==> config.mk <==
export PLATFORM = asap7
export DESIGN_NAME = reg_bank_sb
export DESIGN_NICKNAME = d
export VERILOG_FILES = /design/src/rtl/reg_bank_sb.sv
export SDC_FILE = /design/constraint.sdc
export NUM_CORES = 2
export LEC_CHECK = 0
export ABC_AREA = 1
export BUFFER_PORTS_ARGS = -buffer_cell BUFx2_ASAP7_75t_R
export CORE_MARGIN = 1.5
export CORE_UTILIZATION = 58
export CORNER = BC
export DETAILED_ROUTE_END_ITERATION = 10
export GPL_TIMING_DRIVEN = 0
export PLACE_DENSITY = 0.81
export SYNTH_ARGS = -nofsm -noshare
export SYNTH_HDL_FRONTEND = slang
export SYNTH_SLANG_ARGS = --single-unit
==> constraint.sdc <==
# times in ps, capacitances in fF
create_clock -name clock -period 507 [get_ports clock]
set_input_delay 126.75 -clock clock [delete_from_list [all_inputs] [get_ports clock]]
set_output_delay 126.75 -clock clock [all_outputs]
set_load 0.5 [all_outputs]
==> src/rtl/reg_bank_sb.sv <==
// Register bank with per-register pending-write scoreboard and same-cycle WB-to-ID bypass.
// Produces the ID stall request and a sticky error for retirements with no pending write.
module reg_bank_sb #(
  parameter int DATA_W   = 32,
  parameter int MAX_PEND = 3
) (
  input  logic              clock,
  input  logic              reset_n,
  input  logic [4:0]        rs1,
  input  logic [4:0]        rs2,
  output logic [DATA_W-1:0] dado_lido1,
  output logic [DATA_W-1:0] dado_lido2,
  input  logic              issue_valid,
  input  logic              issue_regWrite,
  input  logic [4:0]        issue_rd,
  input  logic              wb_regWrite,
  input  logic [4:0]        wb_rd,
  input  logic [DATA_W-1:0] wb_dado,
  output logic              stall,
  output logic              sb_err
);

  localparam logic [1:0] PEND_MAX = 2'(MAX_PEND);

  logic [DATA_W-1:0] regs_q [32];
  logic [1:0]        pend_q [32];
  logic [1:0]        pend_d [32];
  logic [1:0]        eff    [32];
  logic              sb_err_q, sb_err_d;
  logic              retire, accept;
  logic              busy1, busy2, rd_full;
  logic              inc, dec;

  assign retire = wb_regWrite && (wb_rd != 5'd0);

  // A retiring write is bypassed this cycle, so it no longer counts as pending.
  always_comb begin
    for (int r = 0; r < 32; r++) begin
      eff[r] = pend_q[r];
      if (retire && (wb_rd == 5'(r)) && (pend_q[r] != 2'd0))
        eff[r] = pend_q[r] - 2'd1;
    end
  end

  assign busy1   = (rs1 != 5'd0) && (eff[rs1] != 2'd0);
  assign busy2   = (rs2 != 5'd0) && (eff[rs2] != 2'd0);
  assign rd_full = issue_regWrite && (issue_rd != 5'd0) && (eff[issue_rd] == PEND_MAX);
  assign stall   = issue_valid && (busy1 || busy2 || rd_full);
  assign accept  = issue_valid && issue_regWrite && !stall && (issue_rd != 5'd0);

  always_comb begin
    inc = 1'b0;
    dec = 1'b0;
    for (int r = 0; r < 32; r++) begin
      inc       = accept && (issue_rd == 5'(r));
      dec       = retire && (wb_rd == 5'(r)) && (pend_q[r] != 2'd0);
      pend_d[r] = pend_q[r];
      if (inc && !dec)
        pend_d[r] = pend_q[r] + 2'd1;
      else if (dec && !inc)
        pend_d[r] = pend_q[r] - 2'd1;
    end
  end

  assign sb_err_d = sb_err_q || (retire && (pend_q[wb_rd] == 2'd0));

  always_ff @(posedge clock or negedge reset_n) begin
    if (!reset_n) begin
      for (int r = 0; r < 32; r++) begin
        regs_q[r] <= '0;
        pend_q[r] <= '0;
      end
      sb_err_q <= 1'b0;
    end else begin
      for (int r = 0; r < 32; r++)
        pend_q[r] <= pend_d[r];
      sb_err_q <= sb_err_d;
      if (retire)
        regs_q[wb_rd] <= wb_dado;
    end
  end

  // Reads are forced to zero while reset is held so bypass cannot leak through.
  always_comb begin
    if (!reset_n || (rs1 == 5'd0))
      dado_lido1 = '0;
    else if (wb_regWrite && (wb_rd == rs1))
      dado_lido1 = wb_dado;
    else
      dado_lido1 = regs_q[rs1];

    if (!reset_n || (rs2 == 5'd0))
      dado_lido2 = '0;
    else if (wb_regWrite && (wb_rd == rs2))
      dado_lido2 = wb_dado;
    else
      dado_lido2 = regs_q[rs2];
  end

  assign sb_err = sb_err_q;

endmodule

# == Yosys cells after proc, flatten, opt, wreduce, memory -nomap -nowiden ==
# Index checks and enable logic that the tools add are counted.
# totals
register_bits,1089
latchBits,0
ram_bits,0
romBits,0
inputBits,57
wordCells,643
n_memories,0
# op_classes
n_addsub,64
n_mul,0
div,0
n_lt_le_gt_ge,5
eq_ne,65
shifts,0
n_mux,121
bitwise_logic,4
n_reduce_logical,319
# ops
cell,count
1024-bit bitwise mux,1
32-bit binary-select mux with 5-bit select,2
32-bit 2-to-1 mux,9
2-bit 2-to-1 mux,104
1-bit logical AND,173
32-bit demux with 5-bit select,1
5-bit equality test (second input constant),32
2-bit nonzero test,66
5-bit by 4-bit equality test with 1-bit output (second input constant),16
1-bit logical NOT,66
2-bit by 1-bit adder with 2-bit output (second input constant),32
2-bit by 1-bit subtractor with 2-bit output (second input constant),32
2-bit binary-select mux with 5-bit select,4
5-bit by 3-bit equality test with 1-bit output (second input constant),8
6-bit >= comparator (second input constant),4
5-bit inverter with 6-bit output,4
5-bit by 2-bit equality test with 1-bit output (second input constant),4
5-bit logical NOT,4
5-bit nonzero test,4
5-bit by 1-bit equality test with 1-bit output (second input constant),2
5-bit equality test,2
6-bit by 1-bit < comparator with 1-bit output (second input constant),1
1-bit logical OR,5
2-bit equality test (second input constant),1
2-bit logical NOT,1

# == Longest topological paths before layout ==
# logic_depth
ltp_word,21
mapped_depth,21
ltp_nobuf,18

# == Least setup slack after synthesis ==
# Ideal clock, no wire load.
# synth_path
path_kind,input to output
start,input rs2[1]
end,output dado_lido2[28]
arrival_time_ps,389.2
required_time_ps,380.2
setup_slack_ps,-9.0
path_stages,13
n_path_buf,4
path_cell_list,BUFx2 -> INVx1 -> NOR2x1 -> INVx1 -> BUFx2 -> BUFx2 -> BUFx2 -> OAI22x1 -> AO21x1 -> OA21x2 -> AO32x1 -> AO21x1 -> OA21x2
# synth_between
elab_chain_len,6
word_cells_on_any_way,10
cone_classes,eq/ne (1); mux (5); bitwise (1); reduce/logical (3)
# synth_lines
element,line,text
"start, declared",10,"input logic [4:0] rs2,"
5-bit inverter with 6-bit output (implied by the code),97,dado_lido2 = regs_q[rs2];
32-bit binary-select mux with 5-bit select,97,
32-bit 2-to-1 mux (implied by the code) (2 in series),97,
32-bit 2-to-1 mux,94,else if (wb_regWrite && (wb_rd == rs2))
32-bit 2-to-1 mux *,92,if (!reset_n || (rs2 == 5'd0))
"end, declared",12,"output logic [DATA_W-1:0] dado_lido2,"
# Every way passes the cells marked *; elsewhere a longest branch is shown, timed or not. The select of a mux whose other input is x is not followed.

# == Worst setup path after layout ==
# layout_path
start,input rs2[2]
end,output dado_lido2[19]
# The elaborated chain is that of the path after synthesis.

==> run metrics <==
total power=~11000 µW; Adder-Cell Fraction of Synth Area=0%; post-synth top area share=40.1%; Seq/Total Area, Yosys=roughly two fifths; # rows=153; critical path required time=380 ps; Die ar.=1980 µm²; Finish-stage setup viols=59; Die W=around 44 µm; Max Slew Vio Count=84; drt wl/cell=around 5.6 µm; RePlAce Congestion=between 0.8 and 0.9; most common cell after layout, fill and taps aside=AO21x1; worst reg-to-reg path cell count=16; Port Buffer Count=94; Setup Skew=9.71 ps; simple-gate share of the synthesized area=~16%; GRT Total Usage=between 20% and 30%; Min-Delay Endpoint=sb_err; hold_buf cts=0; largest family of logic cells by synthesized area=compound AO/OA/AOI/OAI gates; FF+latch area=approximately 400 µm²; first-pass GRT wire length=around 65000 µm; H-tree Lvls=2; share of cells above drive strength 1=about a quarter; Hold WS=between 30 and 40 ps; CP startpoint kind=input port; io pins=123; Num Clock Sinks=between 1000 and 1500; DRC=0; Avg Synthesized Cell Area=~0.13 µm²; Synth cell types=42; largest net degree at the start of global routing=111; clock buffer depth=3; actual slew at the worst max-slew pin=about 360 ps; Worst R2R Start=pend_q[28]; CTS clk-pin slew, worst paths=15 ps; Clock Latency Late Sink=between 90 and 100 ps; post-synthesis instance total=approximately 7500; register-to-register setup slack=152 ps; fin nets=~9000; Critical Path Sink Type=output port; Synth area leader=DFFASRHQNx1; Hold Fails Final Rpt=0; Final WS setup=-15.6 ps; final core utilization=66.9%; PwrDens=between 9000 and 10000 nW/µm²; top post-synthesis cells by area=DFFASRHQNx1 (40%), AO21x1 (14%), NOR2x1 (9.9%), OA21x2 (7.1%), BUFx2 (5.1%); YS warnings=1; Crit path arrival time=396 ps; leading cell types in the layout, fill and taps excluded=AO21x1 (1546), NOR2x1 (1116), DFFASRHQNx1 (1055), TIEHIx1 (1055), OA21x2 (696); Initial Util=between 50% and 60%; FF+latch count, synth=approximately 1100; CP Class=input port to output port; fin crit period=523 ps; HP Start=sb_err; M3 wire length=19500 µm; maximum clock rate=about 1.9 GHz; DP HPWL=37000 µm; Compound-Gate Fraction of Synth Area=about a third; vias in the first global route=79676; RSZ-0062 raised after global routing=yes; fill count=~8300; area of the multi-input gates=approximately 520 µm²; clock root cell=BUFx8; crit path max fanout=10; DRT M2 WL=about 9600 µm; period utilisation layout=103%; TritonCTS clock tree=built; status=complete, but fails checks; synth-to-layout area growth=15.0%; TNS Setup=-408 ps; Hold Path Class=flip-flop to flip-flop; max layer used=M7; diodes inserted=0; WL final=52000 µm; Routed Antenna Nets=0; via count=~100k; Lkg Pwr=about 0.57 µW; Post-Syn Area=about 1000 µm²; WL M4=~13000 µm; Initial DRT Pass Iterations=8; via/cell ratio=between 10 and 15; Core Area=between 1500 and 2000 µm²; CTS Buf Count=56; WHS Path Cells=1; max-cap violation count=0; post-synthesis xor/xnor area fraction=less than 1%; initial drt markers=between 5000 and 6000; violated checks=slew limit, setup timing; relative slew slack=-13.5%; Worst R2R End=pend_q[40]; Congestion Overflow GR=0; Max IR drop VDD=a little over 5 mV; DIE HEIGHT=44.4 µm
==> registers in the layout (all words and copies together) (netlist names) <==
register,count
regs_q,992
sb_err,1
pend_q,62
==> cells by family (layout without fill, tap and decap cells) <==
group	count (synthesis)	after routing
AO/OA/AOI/OAI	3313	3313
XOR/XNOR	48	48
buffers and inverters	1355	1797
flip-flops	1055	1055
other	1	1055
AND/OR/NAND/NOR	1701	1701
==> routing by layer <==
layer | global-route usage, % | vias up
M6 | 3.34 | 253
M2 | 50.6 | 49036
M7 | 0.883 | -
M1 | - | 27459
M3 | 49.1 | 17301
M4 | 27.5 | 6214
M5 | 21.6 | 2078
==> critical path, cell delays in order <==
cell and delay [ps]:
BUFx3 19, INVx2 14, BUFx4f 25, BUFx2 42
OAI21x1 16, AO221x1 24, OA211x2 27, OAI21x1 16
AO21x1 19, AOI21x1 18, BUFx3 20
==> report_power, final <==
| part | leakage [µW] | total (µW) | internal (µW) | switching (µW) |
|---|---|---|---|---|
| Clock | 0.0233 | 2510 | 1230 | 1280 |
| Sequential | 0.125 | 4640 | 3760 | 884 |
| Combinational | 0.423 | 3780 | 1770 | 2010 |
==> through the flow <==
| stage | cells | instance area, µm² | worst slack, ps |
|---|---|---|---|
| floorplan | 8527 | 1040 | 2.01 |
| global placement | 9004 | 1060 | -1655 |
| detailed placement | 9015 | 1060 | -183 |
| CTS | 9282 | 1130 | -1.49 |
| global route | 9352 | 1150 | -15.3 |
| finish | 9352 | 1150 | -15.6 |
==> timing repair <==
action,4_1_cts,5_1_grt
setup endpoints to repair,65,65
gates cloned,28,13
resized for setup,799,168
pin swaps,59,60
setup buffers,137,60
==> worst max-delay path by stage <==
stage,start,cells after the start,endpoint
floorplan,rs2[1],13,dado_lido2[28]
global placement,reset_n,6,dado_lido1[4]
detailed placement,rs2[0],13,dado_lido2[24]
CTS,rs1[1],13,dado_lido1[27]
global route,wb_rd[2],17,stall
finish,rs2[2],11,dado_lido2[19]
==> cells in the mapped netlist, drive strengths merged <==
cell type  instances
AOI211            19
NAND2            274
AO22              79
NOR2            1138
AND2              42
NOR3              25
AOI221            33
OR2                4
AOI22             67
BUF              713
OA211             78
NAND3             65
OA22             150
AO32              53
OR3                6
AND5               3
TIEHI              1
OAI22             39
XOR2              30
AND3             103
OR4               41
AO221            172
XNOR2             18
AOI21            197
DFFASRHQN       1055
OAI21            180
AO21            1550
OA21             696
INV              642
==> final cells by class <==
cell class | instances | share of cell area (%)
tap | 383 | 0.975
clock buffer | 74 | 1.83
timing repair buffer | 342 | 3.24
tie | 1055 | 4.03
multi-input combinational | 5062 | 45.3
inverter | 642 | 2.53
clock inverter | 30 | 0.407
sequential | 1055 | 34.9
buffer | 709 | 6.82
No activity file was read; power rests on OpenSTA's default activity.
